$ cat src/rtl/approx_mon_pkg.sv
// Shared definitions for the approximate-multiplier error monitor.
//   state_t   : run-control states (IDLE, RUN, DRAIN, DONE)
//   ED_W      : width of one error distance (fits |16-bit - 16-bit|)
//   sat_add   : accumulator + error distance, clamped to a w-bit maximum
//   sat_ovf   : 1 when that clamp applies
package approx_mon_pkg;

    localparam int ED_W = 16;

    typedef enum logic [1:0] {IDLE, RUN, DRAIN, DONE} state_t;

    // Both helpers work on a 64-bit carrier so one definition serves any
    // accumulator width up to 64; callers truncate the result back.
    function automatic logic sat_ovf(input logic [63:0] acc,
                                     input logic [ED_W-1:0] ed,
                                     input int w);
        logic [64:0] s;
        s = {1'b0, acc} + 65'(ed);
        return (s >> w) != 65'd0;
    endfunction

    function automatic logic [63:0] sat_add(input logic [63:0] acc,
                                            input logic [ED_W-1:0] ed,
                                            input int w);
        logic [64:0] s;
        s = {1'b0, acc} + 65'(ed);
        if ((s >> w) != 65'd0)
            return (64'd1 << w) - 64'd1;
        return s[63:0];
    endfunction

endpackage

$ cat src/rtl/approx_err_monitor_if.sv
// Sample stream from the multiplier under test into the monitor.
//   in_valid : A, B, R_approx valid
//   in_ready : monitor accepts a sample this cycle
//   A, B     : 8-bit operands
//   R_approx : 16-bit approximate product
interface approx_err_monitor_if;
    logic        in_valid;
    logic        in_ready;
    logic [7:0]  A;
    logic [7:0]  B;
    logic [15:0] R_approx;

    modport master (output in_valid, A, B, R_approx, input in_ready);
    modport slave  (input in_valid, A, B, R_approx, output in_ready);
endinterface

$ cat src/rtl/approx_ed_stage.sv
// Two-stage error-distance datapath.
//   acc      : sample accepted this edge (captures operands into stage 1)
//   a, b     : operands, r_approx : approximate product
//   ed_vld   : stage-1 register holds a sample; ed is valid this cycle
//   ed       : |a*b - r_approx| of the stage-1 sample
// Stage 2 is the accumulation in the parent, so ed is combinational here.
module approx_ed_stage
    import approx_mon_pkg::*;
(
    input  logic            clk,
    input  logic            rst,
    input  logic            acc,
    input  logic [7:0]      a,
    input  logic [7:0]      b,
    input  logic [15:0]     r_approx,
    output logic            ed_vld,
    output logic [ED_W-1:0] ed
);

    logic        v1;
    logic [15:0] exact_q;
    logic [15:0] r_q;
    logic [16:0] diff;

    always_ff @(posedge clk) begin
        if (rst) begin
            v1      <= 1'b0;
            exact_q <= '0;
            r_q     <= '0;
        end else begin
            v1 <= acc;
            if (acc) begin
                exact_q <= 16'(a) * 16'(b);
                r_q     <= r_approx;
            end
        end
    end

    // 17-bit signed difference; a negative result is negated on its low
    // 16 bits, which is exact because the magnitude never exceeds 65535.
    always_comb begin
        diff = {1'b0, exact_q} - {1'b0, r_q};
        ed   = diff[16] ? (~diff[15:0] + 16'd1) : diff[15:0];
    end

    assign ed_vld = v1;

endmodule

$ cat src/rtl/approx_err_monitor.sv
// Error-metric monitor for 8x8 approximate multipliers.
//   clk, rst         : clock, synchronous active-high reset
//   start, n_samples : begin a run of n_samples (honoured in IDLE/DONE)
//   smp              : sample stream (slave side, in_ready driven here)
//   busy, done       : run in progress / results final
//   sample_cnt, err_cnt, sum_ed, max_ed, sum_sat : run statistics
module approx_err_monitor
    import approx_mon_pkg::*;
#(
    parameter int CNT_W = 16,
    parameter int SUM_W = 32
) (
    input  logic                 clk,
    input  logic                 rst,
    input  logic                 start,
    input  logic [CNT_W-1:0]     n_samples,
    approx_err_monitor_if.slave  smp,
    output logic                 busy,
    output logic                 done,
    output logic [CNT_W-1:0]     sample_cnt,
    output logic [CNT_W-1:0]     err_cnt,
    output logic [SUM_W-1:0]     sum_ed,
    output logic [ED_W-1:0]      max_ed,
    output logic                 sum_sat
);

    state_t            state;
    logic [CNT_W-1:0]  n_lat;
    logic [CNT_W-1:0]  acc_cnt;
    logic              rdy_q;
    logic              accept;
    logic              ed_vld;
    logic [ED_W-1:0]   ed;
    logic [SUM_W-1:0]  sum_nxt;
    logic              ovf;

    assign smp.in_ready = rdy_q;
    assign accept       = smp.in_valid && rdy_q;

    approx_ed_stage u_ed (
        .clk      (clk),
        .rst      (rst),
        .acc      (accept),
        .a        (smp.A),
        .b        (smp.B),
        .r_approx (smp.R_approx),
        .ed_vld   (ed_vld),
        .ed       (ed)
    );

    always_comb begin
        sum_nxt = SUM_W'(sat_add(64'(sum_ed), ed, SUM_W));
        ovf     = sat_ovf(64'(sum_ed), ed, SUM_W);
    end

    always_ff @(posedge clk) begin
        if (rst) begin
            state      <= IDLE;
            n_lat      <= '0;
            acc_cnt    <= '0;
            rdy_q      <= 1'b0;
            busy       <= 1'b0;
            done       <= 1'b0;
            sample_cnt <= '0;
            err_cnt    <= '0;
            sum_ed     <= '0;
            max_ed     <= '0;
            sum_sat    <= 1'b0;
        end else begin
            // Accumulate first; a start below overrides with the clear,
            // which is safe because the pipe is empty in IDLE/DONE.
            if (ed_vld) begin
                sample_cnt <= sample_cnt + CNT_W'(1);
                if (ed != '0)
                    err_cnt <= err_cnt + CNT_W'(1);
                if (ed > max_ed)
                    max_ed <= ed;
                sum_ed <= sum_nxt;
                if (ovf)
                    sum_sat <= 1'b1;
            end

            case (state)
                IDLE, DONE: begin
                    if (start) begin
                        sample_cnt <= '0;
                        err_cnt    <= '0;
                        sum_ed     <= '0;
                        max_ed     <= '0;
                        sum_sat    <= 1'b0;
                        acc_cnt    <= '0;
                        if (n_samples != '0) begin
                            n_lat <= n_samples;
                            state <= RUN;
                            rdy_q <= 1'b1;
                            busy  <= 1'b1;
                            done  <= 1'b0;
                        end else begin
                            state <= DONE;
                            done  <= 1'b1;
                        end
                    end
                end
                RUN: begin
                    if (accept) begin
                        acc_cnt <= acc_cnt + CNT_W'(1);
                        if (acc_cnt + CNT_W'(1) == n_lat) begin
                            state <= DRAIN;
                            rdy_q <= 1'b0;
                        end
                    end
                end
                DRAIN: begin
                    // The last sample is accumulated on the edge where
                    // ed_vld is high; finish on the edge after that.
                    if (!ed_vld) begin
                        state <= DONE;
                        busy  <= 1'b0;
                        done  <= 1'b1;
                    end
                end
                default: state <= IDLE;
            endcase
        end
    end

endmodule

$ cat src/flat_wrapper.sv
// flat-port wrapper written by rule: the top's interface ports become plain ports
module approx_err_monitor_flat import approx_mon_pkg::*;
#(
    parameter int CNT_W = 16,
    parameter int SUM_W = 32
)
  (clk, rst, start, n_samples, busy, done, sample_cnt, err_cnt, sum_ed, max_ed, sum_sat, smp_in_valid, smp_A, smp_B, smp_R_approx, smp_in_ready);
  approx_err_monitor_if smp_i ();
  input  logic clk;
  input  logic rst;
  input  logic start;
  input  logic [CNT_W-1:0] n_samples;
  output logic busy;
  output logic done;
  output logic [CNT_W-1:0] sample_cnt;
  output logic [CNT_W-1:0] err_cnt;
  output logic [SUM_W-1:0] sum_ed;
  output logic [ED_W-1:0] max_ed;
  output logic sum_sat;
  input wire logic [$bits(smp_i.in_valid)-1:0] smp_in_valid;
  input wire logic [$bits(smp_i.A)-1:0] smp_A;
  input wire logic [$bits(smp_i.B)-1:0] smp_B;
  input wire logic [$bits(smp_i.R_approx)-1:0] smp_R_approx;
  output wire logic [$bits(smp_i.in_ready)-1:0] smp_in_ready;
  assign smp_i.in_valid = smp_in_valid;
  assign smp_i.A = smp_A;
  assign smp_i.B = smp_B;
  assign smp_i.R_approx = smp_R_approx;
  assign smp_in_ready = smp_i.in_ready;
  approx_err_monitor #(.CNT_W(CNT_W), .SUM_W(SUM_W)) u_core (.clk(clk), .rst(rst), .start(start), .n_samples(n_samples), .smp(smp_i), .busy(busy), .done(done), .sample_cnt(sample_cnt), .err_cnt(err_cnt), .sum_ed(sum_ed), .max_ed(max_ed), .sum_sat(sum_sat));
endmodule
$ cat config.mk
export PLATFORM = ihp-sg13g2
export DESIGN_NAME = approx_err_monitor_flat
export DESIGN_NICKNAME = d
export VERILOG_FILES = /design/src/rtl/approx_mon_pkg.sv /design/src/rtl/approx_err_monitor_if.sv /design/src/rtl/approx_ed_stage.sv /design/src/rtl/approx_err_monitor.sv /design/src/flat_wrapper.sv
export SDC_FILE = /design/constraint.sdc
export NUM_CORES = 1
export LEC_CHECK = 0
export ABC_AREA = 1
export BUFFER_PORTS_ARGS = -buffer_cell sg13g2_buf_2
export CAP_MARGIN = 20
export CORE_MARGIN = 35
export CORE_UTILIZATION = 63
export CTS_BUF_LIST = sg13g2_buf_4
export CTS_CLUSTER_SIZE = 7
export DETAILED_ROUTE_END_ITERATION = 10
export PLACE_DENSITY_LB_ADDON = 0.05
export SYNTH_ARGS = -nofsm -noshare
export SYNTH_HDL_FRONTEND = slang
export SYNTH_SLANG_ARGS = --single-unit
$ cat constraint.sdc
create_clock -name clk -period 5.8 [get_ports clk]
set_input_delay 0.87 -clock clk [delete_from_list [all_inputs] [get_ports clk]]
set_output_delay 0.87 -clock clk [all_outputs]
set_load 0.02 [all_outputs]
==> results_dict.tcl, run 1 <==
set metrics [dict create \
    clkLatencyLatePin_ps 400 \
    most-common-layout-cells "207 x nand2_1, 197 x inv_1, 171 x nor2_1, 151 x dfrbpq_1, 151 x tiehi" \
    vias 9724 \
    leakagePower_uw 0.564 \
    final_max_slew_viol_count 0 \
    pwr-share-comb_pct 37.9 \
    crit_type "flop to flop" \
    drv_fanout 1 \
    multi_input_area_um2 10400 \
    cts_buffer_depth 3 \
    ys_seq_area_share_pct 38.3 \
    cts_made_buffers 49 \
    synth_compound_area_share_pct 13.4 \
    arrival_ps 3960 \
    clock_skew_ps 20.3 \
    crit-reg2reg-launch "u_core.u_ed.exact_q[0]$_SDFFE_PP0P_" \
    syn_area_um2 19300 \
    rsz0062_at_grt "false" \
    place_inst 1763 \
    worstPathRequired_ps 6060 \
    p_int_uw 2290 \
    pwr-share-seq_pct 44.8 \
    crit_path_frequent_cell "nand2_2" \
    cp-start-kind "flop" \
    ir_drop_mv 3.49 \
    routabilityCongestion 0.522 \
    start_util_pct 65.0 \
    dieArea_um2 60000 \
    cts-root-buf "buf_4" \
    synthTopCellsByArea "dfrbpq_1 38%, xnor2_1 8.1%, nand2_1 7.8%" \
    drive_above_1_share_pct 13.0 \
    slew_headroom_pct 85.7 \
    grt_usage_pct 8.15 \
    critPathCaptureType "flop" \
    portBuffers 135 \
    antenna_found_initial 0 \
    synth_simple_gate_area_share_pct 26.4 \
    hold_viol 0 \
    synth_top_area_cell "dfrbpq_1" \
    maxCapViolCount 0 \
    reg2reg_depth 41 \
    cts_setup_buffers 0 \
    status "complete, but fails checks" \
    synth-xor-area-share_pct 14.1 \
    violations "fanout limit" \
    clkPwrFrac_pct 17.3 \
    cp_slowest_cell "dfrbpq_1" \
    p_per_area_nw_per_um2 151 \
    netSwitchingFraction_pct 31.9 \
    yosys_register_bits 151 \
    layout.cells.non_filler 1821 \
    holdPathEnd "u_core.u_ed.r_q[12]$_SDFFE_PP0P_" \
    nWellTaps 0 \
    cts_tree "built" \
    grt_pass1_vias 9743 \
    area_growth_syn_to_layout_pct 15.6 \
    hold_buffers 0 \
    final.period_utilization_pct 63.8 \
    antenna_cells 0 \
    p_sw_uw 1070 \
    cts_max_level 5 \
    r2r_end "u_core.sum_ed[28]$_SDFF_PP0_" \
    first_iter_violations 477 \
    worstPathMaxFanout 7 \
    ff2ff_setup_slack_ps 2100 \
    core_um2 29700 \
    synth.avg_cell_area_um2 13.0 \
    grt_max_degree 17 \
    min_path_type "flop to flop" \
    clock.fmax_mhz 270 \
    synth_comb_area_leader "simple AND/OR/NAND/NOR gates" \
    layout_commonest_cell "nand2_1" \
    seqCellArea_um2 7400 \
    yosysTopAreaCellShare_pct 38.3 \
    hpwl_um 31200 \
    io-pin-count 136 \
    hold_start "u_core.u_ed.r_q[12]$_SDFFE_PP0P_" \
    ant_nets 0 \
    muxShareOfSynthArea_pct 0 \
    worst_pin_slew_ps 360 \
    first_pass_iters 4 \
    num_rows 45 \
    setup-violations-final 0 \
    synthFlopType "dfrbpq_1" \
    die_h_um 245 \
    fill_cells 1423 \
    post_drt_via_cell_ratio 5.34 \
    ctsResizeCount 0 \
    finalSetupTns_ps 0 \
    period_needed_ps 3700 \
    drt_wl_total_um 37700 \
    yosysUniqueCellTypes 33 \
    wl_per_cell_um 20.7 \
    clock_sinks 151 \
    nets 1866 \
    grt_pass1_wl_um 59800 \
    drcViolationCount 0 \
    yosys_warnings 1 \
    worstHoldPathCells 2 \
    die_w_um 245 \
    slowest_delay_ps 210 \
    grt_overflow 0 \
    syn-instance-count 1482 \
    clkSlewWorstSetupHoldPaths_ps 40 \
]
power by group through the flow:
stage / Clock, µW / Combinational [µW] / Sequential (µW)
5_1_grt: 639 / 1420 / 1510
6_report: 580 / 1270 / 1510
4_1_cts: 587 / 1260 / 1510
2_1_floorplan: 0 / 1030 / 1520
3_3_place_gp: 0 / 1230 / 1520
3_5_place_dp: 0 / 1260 / 1520
registers in the layout, summed over array words and instances (netlist names):
register and count:
u_core.u_ed.ed_vld 1, u_core.n_lat 16, u_core.u_ed.r_q 16, u_core.max_ed 16
u_core.u_ed.exact_q 16, u_core.busy 1, u_core.state 2, u_core.err_cnt 16
u_core.smp.in_ready 1, u_core.sum_sat 1, u_core.done 1, u_core.sample_cnt 16
u_core.acc_cnt 16, u_core.sum_ed 32
metrics by stage:
step	setup slack [ps]	hold WS [ps]	cell area, µm²	power (µW)	util [%]
3_5_place_dp	2160	289	21600	2780	72.6
4_1_cts	2140	300	22300	3360	75.1
6_report	2100	300	22300	3360	75.1
2_1_floorplan	2390	271	20400	2550	-
5_1_grt	1680	323	22300	3570	75.1
3_3_place_gp	2240	283	21600	2760	72.6
cell usage after synthesis, types with 4 or more instances:
cell type and number:
nand2b_1 43, o21ai_1 105, and2_1 14, a21oi_1 127
xnor2_1 108, buf_2 4, nor2b_1 35, a22oi_1 26
a21o_1 13, nor2b_2 4, dfrbpq_1 151, nand2_1 207
inv_1 188, buf_1 49, nand2_2 27, nor2_2 9
nand3_1 42, xor2_1 80, nor4_1 9, nor2_1 171
nand4_1 7, nor3_1 42
cell families (layout without fill, tap and decap cells):
family	after synthesis	after routing
compound gates	273	273
xor+xnor	188	188
buf+inv	248	437
flops	151	151
other cells	1	151
simple gates	621	621
worst max-delay path, delay by kind of cell, from the launching register on:
family / cells / cell delay, ps
AOI/OAI and AO/OA: 2 / 230
xor gates and xnor gates: 2 / 290
buffers and inverters: 2 / 150
DFF: 1 / 210
and+or+nand+nor: 35 / 2710
cell type report:
type | instances | share of cell area [%]
timing repair buffer | 185 | 7.11
clock inverter | 9 | 0.219
sequential | 151 | 33.1
clock buffer | 49 | 3.19
tie | 151 | 4.91
inverter | 194 | 4.83
multi-input combinational | 1082 | 46.6
layer usage:
metal   track usage (%)  part of all wire (%)  wire (µm)
Metal5                0                     0          0
Metal4           0.0281                   2.8       1040
Metal3             12.7                    42      15900
Metal2             20.6                    55      20700
worst max-delay path by stage:
stage	start	to	slack, ps	depth (start not counted)
final	u_core.u_ed.exact_q[0]$_SDFFE_PP0P_	u_core.sum_ed[28]$_SDFF_PP0_	2100	41
after global routing	u_core.u_ed.r_q[0]$_SDFFE_PP0P_	u_core.err_cnt[15]$_SDFF_PP0_	1680	34
after CTS	u_core.u_ed.exact_q[0]$_SDFFE_PP0P_	u_core.sum_ed[28]$_SDFF_PP0_	2140	41
after detailed placement	u_core.u_ed.exact_q[0]$_SDFFE_PP0P_	u_core.sum_ed[25]$_SDFF_PP0_	2160	41
after global placement	u_core.u_ed.r_q[0]$_SDFFE_PP0P_	u_core.err_cnt[15]$_SDFF_PP0_	2240	34
after floorplan	smp_A[3]	u_core.u_ed.exact_q[15]$_SDFFE_PP0P_	2390	24
Power figures use the tool's default switching activity.
==> inputs of run 2 (changes only) <==
--- a/config.mk
+++ b/config.mk
@@ -5,11 +5,11 @@
 export SDC_FILE = /design/constraint.sdc
 export NUM_CORES = 1
 export LEC_CHECK = 0
-export ABC_AREA = 1
+export ABC_AREA = 0
 export BUFFER_PORTS_ARGS = -buffer_cell sg13g2_buf_2
 export CAP_MARGIN = 20
 export CORE_MARGIN = 35
-export CORE_UTILIZATION = 63
+export CORE_UTILIZATION = 57
 export CTS_BUF_LIST = sg13g2_buf_4
 export CTS_CLUSTER_SIZE = 7
 export DETAILED_ROUTE_END_ITERATION = 10
==> constraint.sdc (replaced) <==
create_clock -name clk -period 3.25 [get_ports clk]
set_input_delay 0.4875 -clock clk [delete_from_list [all_inputs] [get_ports clk]]
set_output_delay 0.4875 -clock clk [all_outputs]
set_load 0.02 [all_outputs]
==> run 2 against run 1 <==
The run ends with fanout limit, setup timing unresolved. Setup slack got worse by 2300 ps. Clock power is 86% higher. Clock skew fell by 2.5 ps. Flip-flop and latch count unchanged. Critical path depth decreased by 16. Sequential power rose by 75%. Count of clock-buffer cells in the layout unchanged. Die area rose by 31%. Register-to-register slack worse by 2300 ps. Wire length is 39% higher. Non-clock buffer count increased by 297. Critical endpoint is now u_core.sum_ed[14]$_SDFF_PP0_.
==> results_dict.tcl, run 2 <==
set metrics [dict create \
    layout_commonest_cell "buf_1" \
    cts_max_level 5 \
    clock_sinks 151 \
    slowest_delay_ps 230 \
    drt_wl_total_um 52600 \
    status "complete, but fails checks" \
    antenna_found_initial 0 \
    hold_viol 0 \
    nWellTaps 0 \
    fin_ws_ps -206 \
    cts-root-buf "buf_4" \
    clock.fmax_mhz 289 \
    largest_reg_flops 32 \
    first_iter_violations 943 \
    critPathCaptureType "flop" \
    clkPwrFrac_pct 16.2 \
    routabilityCongestion 0.524 \
    arrival_ps 3710 \
    ant_nets 0 \
    num_rows 54 \
    place_ws_ps -226 \
    syn_area_um2 25300 \
    pwr-share-comb_pct 43.8 \
    final.period_utilization_pct 106 \
    min_path_type "primary input to flop" \
    netSwitchingFraction_pct 33.1 \
    setup-violations-final 43 \
    p_int_uw 4430 \
    maxCapViolCount 0 \
    timing.hold.ws_ps 271 \
    grt_overflow 0 \
    cts_made_buffers 49 \
    yosys_register_bits 151 \
    slew_headroom_pct 85.3 \
    rsz0062_at_grt "true" \
    first_pass_iters 5 \
    grt_pass1_vias 13486 \
    hpwl_um 42000 \
    period_needed_ps 3460 \
    grt_pass1_wl_um 82300 \
    crit-reg2reg-launch "u_core.u_ed.r_q[1]$_SDFFE_PP0P_" \
    cts_buffer_depth 3 \
    portBuffers 135 \
    clkSlewWorstSetupHoldPaths_ps 40 \
    cts_tree "built" \
    worstPathRequired_ps 3500 \
    p_sw_uw 2200 \
    most-common-layout-cells "286 x buf_1, 246 x nand2_1, 202 x nor2_1, 180 x buf_2" \
    yosysUniqueCellTypes 40 \
    pwr-share-seq_pct 39.9 \
    setup.worst_path.start "u_core.u_ed.r_q[1]$_SDFFE_PP0P_" \
    io-pin-count 136 \
    core_um2 42900 \
    drv_fanout 1 \
    die_h_um 281 \
    grt_max_degree 17 \
    place_inst 2342 \
    synthTopCellsByArea "dfrbpq_1 29%, xnor2_1 7.6%, nand2_1 7.1%" \
    cp_num_buf_inv 7 \
    top_register "u_core.sum_ed" \
    synthFlopType "dfrbpq_1" \
    synth.avg_cell_area_um2 12.6 \
    r2r_end "u_core.sum_ed[14]$_SDFF_PP0_" \
    drcViolationCount 0 \
    post_drt_via_cell_ratio 5.80 \
    crit_path_end "u_core.sum_ed[14]$_SDFF_PP0_" \
    hold_start "n_samples[12]" \
    crit_path_frequent_cell "a221oi_1" \
    netlist_top_cells_count "247 x nand2_1, 206 x nor2_1, 171 x buf_1" \
    crit_family "compound AO/OA/AOI/OAI gates" \
    worst_pin_slew_ps 369 \
    cp_slowest_cell "or4_1" \
    p_per_area_nw_per_um2 227 \
    cp-start-kind "flop" \
    yosys_warnings 1 \
    die_w_um 281 \
    dieArea_um2 78700 \
    wl_per_cell_um 21.5 \
    synth_top_area_cell "dfrbpq_1" \
    crit_type "flop to flop" \
    nets 2490 \
    final_max_slew_viol_count 0 \
    ff2ff_setup_slack_ps -210 \
    yosysMostFrequentCell "nand2_1" \
    worstPathMaxFanout 6 \
    hold_buffers 0 \
    yosysTopAreaCellShare_pct 29.3 \
    reg2reg_depth 25 \
    ys_seq_area_share_pct 29.3 \
    leakagePower_uw 0.991 \
    drive_above_1_share_pct 11.7 \
    vias 14173 \
    final_core_util_pct 68.0 \
    antenna_cells 0 \
    grt_usage_pct 8.52 \
    clkLatencyLatePin_ps 390 \
    start_util_pct 58.9 \
    syn-instance-count 2006 \
    clock_skew_ps 17.8 \
    layout.cells.non_filler 2445 \
    area_growth_syn_to_layout_pct 15.4 \
    ir_drop_mv 6.08 \
    critical_path_depth 25 \
    violations "fanout limit, setup timing" \
]
-- run 2: cell types whose count changed after synthesis, moves of 36 or more --
cell and delta:
buf_1 +122, inv_1 -114, and2_1 +74, buf_2 +49, a221oi_1 +47, nand2_1 +40, a21o_1 +38, nand4_1 +36
-- run 2: tightest hold or removal path, delay by kind of cell --
family / cells / cell delay [ps]
AO/OA/AOI/OAI: 1 / 50
buffers and inverters: 1 / 60
AND/OR/NAND/NOR: 1 / 30
-- run 2: how the worst min path moves through the flow --
stage	endpoint	slack, ps	cells after the start
global placement	u_core.sum_sat$_SDFF_PP0_	280	2
finish	u_core.n_lat[12]$_SDFFE_PP0P_	270	3
detailed placement	u_core.sum_sat$_SDFF_PP0_	280	2
global route	u_core.n_lat[12]$_SDFFE_PP0P_	200	3
CTS	u_core.n_lat[12]$_SDFFE_PP0P_	250	3
floorplan	u_core.n_lat[3]$_SDFFE_PP0P_	290	2
-- run 2: layer usage --
metal	wire, µm	global-route usage [%]	vias up
Metal5	3	0	-
Metal2	28300	21.5	6310
Metal3	22500	13.4	352
Metal4	1750	0	2
Metal1	-	-	7509
-- run 2: cell families (layout without fill, tap and decap cells) --
logic type      after synthesis  count (layout)  synth area share [%]
other cells                   1             151                0.0287
compound gates              421             421                  17.2
mux                          21              21                  1.51
xor+xnor                    186             186                  10.7
flops                       151             151                  29.3
simple gates                900             900                  30.7
buf+inv                     326             615                  10.5
-- run 2: cell type report --
cell class,instances,area [µm²]
clock buffer,49,711
clock inverter,9,49.0
fill,2231,13800
inverter,75,414
multi-input combinational,1528,15400
sequential,151,7400
tie,151,1100
timing repair buffer,482,4130
-- run 2: what timing repair did --
action | CTS | global route
setup buffers | 20 | 29
gates resized for setup | 30 | 28
cloned | 0 | 0
pin swaps | 37 | 39
endpoints found under the setup margin | 48 | 53
-- run 2: per-stage QoR --
| step | area [µm²] | setup TNS [ps] | total power (µW) |
|---|---|---|---|
| floorplan | 26400 | -3100 | 4770 |
| detailed placement | 27700 | -5410 | 5360 |
| finish | 29200 | -6270 | 6630 |
| CTS | 28900 | -2080 | 6520 |
| global placement | 27700 | -1310 | 5280 |
| global route | 29200 | -15240 | 7050 |
-- run 2: power groups by stage --
stage / logic, µW / clock network (µW) / registers [µW]
floorplan: 2100 / 0 / 2670
global placement: 2610 / 0 / 2670
detailed placement: 2680 / 0 / 2680
CTS: 2780 / 1100 / 2640
global route: 3210 / 1190 / 2650
finish: 2900 / 1080 / 2650
==> inputs of run 3 (changes only) <==
--- a/config.mk
+++ b/config.mk
@@ -8,6 +8,7 @@
 export ABC_AREA = 0
 export BUFFER_PORTS_ARGS = -buffer_cell sg13g2_buf_2
 export CAP_MARGIN = 20
+export CORE_ASPECT_RATIO = 0.6
 export CORE_MARGIN = 35
 export CORE_UTILIZATION = 57
 export CTS_BUF_LIST = sg13g2_buf_4
==> run 3 against run 2 <==
The flow still finishes with violations (fanout limit, setup timing). Global-route usage increased by 0.53 points. Cell area increased by 3.7%. Register-to-register slack got worse by 250 ps. Critical path type unchanged. Combinational power increased by 18%. Fmax decreased by 6.6%. Setup slack got worse by 250 ps. Critical endpoint is now u_core.sum_ed[13]$_SDFF_PP0_. Critical path depth increased by 1. Hold slack got worse by 16 ps. Core utilization increased by 2.2 points. Flip-flop and latch count unchanged. First-iteration DRC count decreased by 18%.
==> results_dict.tcl, run 3 (synthesis results as in run 2) <==
set metrics [dict create \
    nets 2603 \
    crit_path_frequent_cell "buf_2" \
    worstPathRequired_ps 3520 \
    pwr-share-seq_pct 37.0 \
    wl_per_cell_um 22.6 \
    ir_drop_mv 5.30 \
    period_needed_ps 3700 \
    multi_input_area_um2 15400 \
    place_inst 2399 \
    worstHoldPathCells 3 \
    p_per_area_nw_per_um2 236 \
    hold_start "smp_R_approx[5]" \
    worstPathMaxFanout 5 \
    portBuffers 135 \
    first_pass_iters 5 \
    cp-start-kind "flop" \
    post_drt_via_cell_ratio 5.73 \
    critPathCaptureType "flop" \
    rsz0062_at_grt "true" \
    clock.fmax_mhz 270 \
    crit_family "compound AO/OA/AOI/OAI gates" \
    final_core_util_pct 70.1 \
    timing.hold.ws_ps 255 \
    ant_nets 0 \
    grt_max_degree 17 \
    cts_tree "built" \
    holdPathEnd "u_core.u_ed.r_q[5]$_SDFFE_PP0P_" \
    grt_overflow 0 \
    pwr-share-comb_pct 47.7 \
    clock_sinks 151 \
    layout_commonest_cell "buf_1" \
    routabilityCongestion 0.534 \
    leakagePower_uw 0.947 \
    clkLatencyLatePin_ps 410 \
    largest_reg_flops 32 \
    vias 14660 \
    core_um2 43100 \
    min_path_type "primary input to flop" \
    clkPwrFrac_pct 15.3 \
    most-common-layout-cells "381 x buf_1, 245 x nand2_1, 202 x nor2_1, 183 x buf_2" \
    nWellTaps 0 \
    drive_above_1_share_pct 12.2 \
    p_total_uw 7150 \
    cts-root-buf "buf_4" \
    status "complete, but fails checks" \
    hold_viol 0 \
    io-pin-count 136 \
    start_util_pct 58.6 \
    antenna_found_initial 0 \
    netSwitchingFraction_pct 33.9 \
    setup-violations-final 48 \
    drcViolationCount 0 \
    grt_usage_pct 9.06 \
    crit_type "flop to flop" \
    drt_wl_total_um 57700 \
    fin_ws_ps -452 \
    clock_skew_ps 17.5 \
    slowest_delay_ps 250 \
    hpwl_um 45600 \
    cts_max_level 5 \
    slew_headroom_pct 79.4 \
    drv_fanout 1 \
    fill_cells 2241 \
    cp_slowest_cell "or4_1" \
    layout.cells.non_filler 2558 \
    grt_pass1_vias 14555 \
    first_iter_violations 776 \
    place_ws_ps -296 \
    worst_pin_slew_ps 516 \
    seqCellArea_um2 7400 \
    grt_pass1_wl_um 90200 \
    crit-reg2reg-launch "u_core.u_ed.exact_q[1]$_SDFFE_PP0P_" \
    antenna_cells 0 \
    ff2ff_setup_slack_ps -450 \
    die_w_um 342 \
    die_h_um 233 \
    p_int_uw 4720 \
    p_sw_uw 2430 \
    arrival_ps 3970 \
    cts_made_buffers 49 \
    cp_num_buf_inv 8 \
    critical_path_depth 26 \
    violations "fanout limit, setup timing" \
    reg2reg_depth 26 \
    maxCapViolCount 0 \
    dieArea_um2 79700 \
    final.period_utilization_pct 114 \
    clkSlewWorstSetupHoldPaths_ps 50 \
    top_register "u_core.sum_ed" \
    cts_buffer_depth 3 \
    area_growth_syn_to_layout_pct 19.6 \
    r2r_end "u_core.sum_ed[13]$_SDFF_PP0_" \
    num_rows 42 \
    final_max_slew_viol_count 0 \
]
==> run 3: changes by cell type in the layout (fill, tap and decap cells not counted), sizes merged <==
cell / previous run / this run
buf: 531 / 644
==> run 3: routing by layer <==
layer   vias to the layer above  GRT usage, %  wire length (µm)
Metal3                      436          15.6             26600
Metal5                        -             0                43
Metal1                     7741             -                 -
Metal2                     6477          21.0             28900
Metal4                        6        0.0629              2190
==> run 3: worst max-delay path by stage <==
stage | startpoint | to
global placement | u_core.u_ed.exact_q[4]$_SDFFE_PP0P_ | u_core.sum_ed[30]$_SDFF_PP0_
floorplan | u_core.u_ed.r_q[0]$_SDFFE_PP0P_ | u_core.sum_ed[26]$_SDFF_PP0_
finish | u_core.u_ed.exact_q[1]$_SDFFE_PP0P_ | u_core.sum_ed[13]$_SDFF_PP0_
detailed placement | u_core.u_ed.exact_q[4]$_SDFFE_PP0P_ | u_core.sum_ed[18]$_SDFF_PP0_
global route | u_core.u_ed.exact_q[1]$_SDFFE_PP0P_ | u_core.sum_ed[14]$_SDFF_PP0_
CTS | u_core.u_ed.exact_q[1]$_SDFFE_PP0P_ | u_core.sum_ed[11]$_SDFF_PP0_
==> run 3: power groups by stage <==
stage / Clock, µW / Combinational [µW] / Sequential, µW
floorplan: 0 / 2100 / 2670
global placement: 0 / 2700 / 2670
detailed placement: 0 / 2790 / 2680
CTS: 1100 / 3070 / 2640
global route: 1190 / 3740 / 2650
finish: 1090 / 3410 / 2650
==> run 3: final cells by class <==
class                      instances  share of cell area (%)
timing repair buffer             595                    17.2
tie                              151                    3.62
inverter                          75                    1.36
sequential                       151                    24.5
multi-input combinational       1528                    50.8
clock buffer                      49                    2.35
clock inverter                     9                   0.162
==> run 3: worst min-delay path, stage by stage <==
cell and delay (ps):
buf_2 60, nand2_1 30, a21oi_1 50
==> run 3: what timing repair did <==
item,CTS,global route
endpoints found under the setup margin,48,55
pin swaps,40,58
setup buffers,51,65
hold buffers,0,0
resized for setup,38,46
==> run 3: stage by stage <==
stage               TNS [ps]  area (µm²)
finish                -16550       30200
global route          -28120       30200
CTS                    -7650       29600
detailed placement     -9850       28200
global placement       -3380       28200
floorplan              -3100       26400
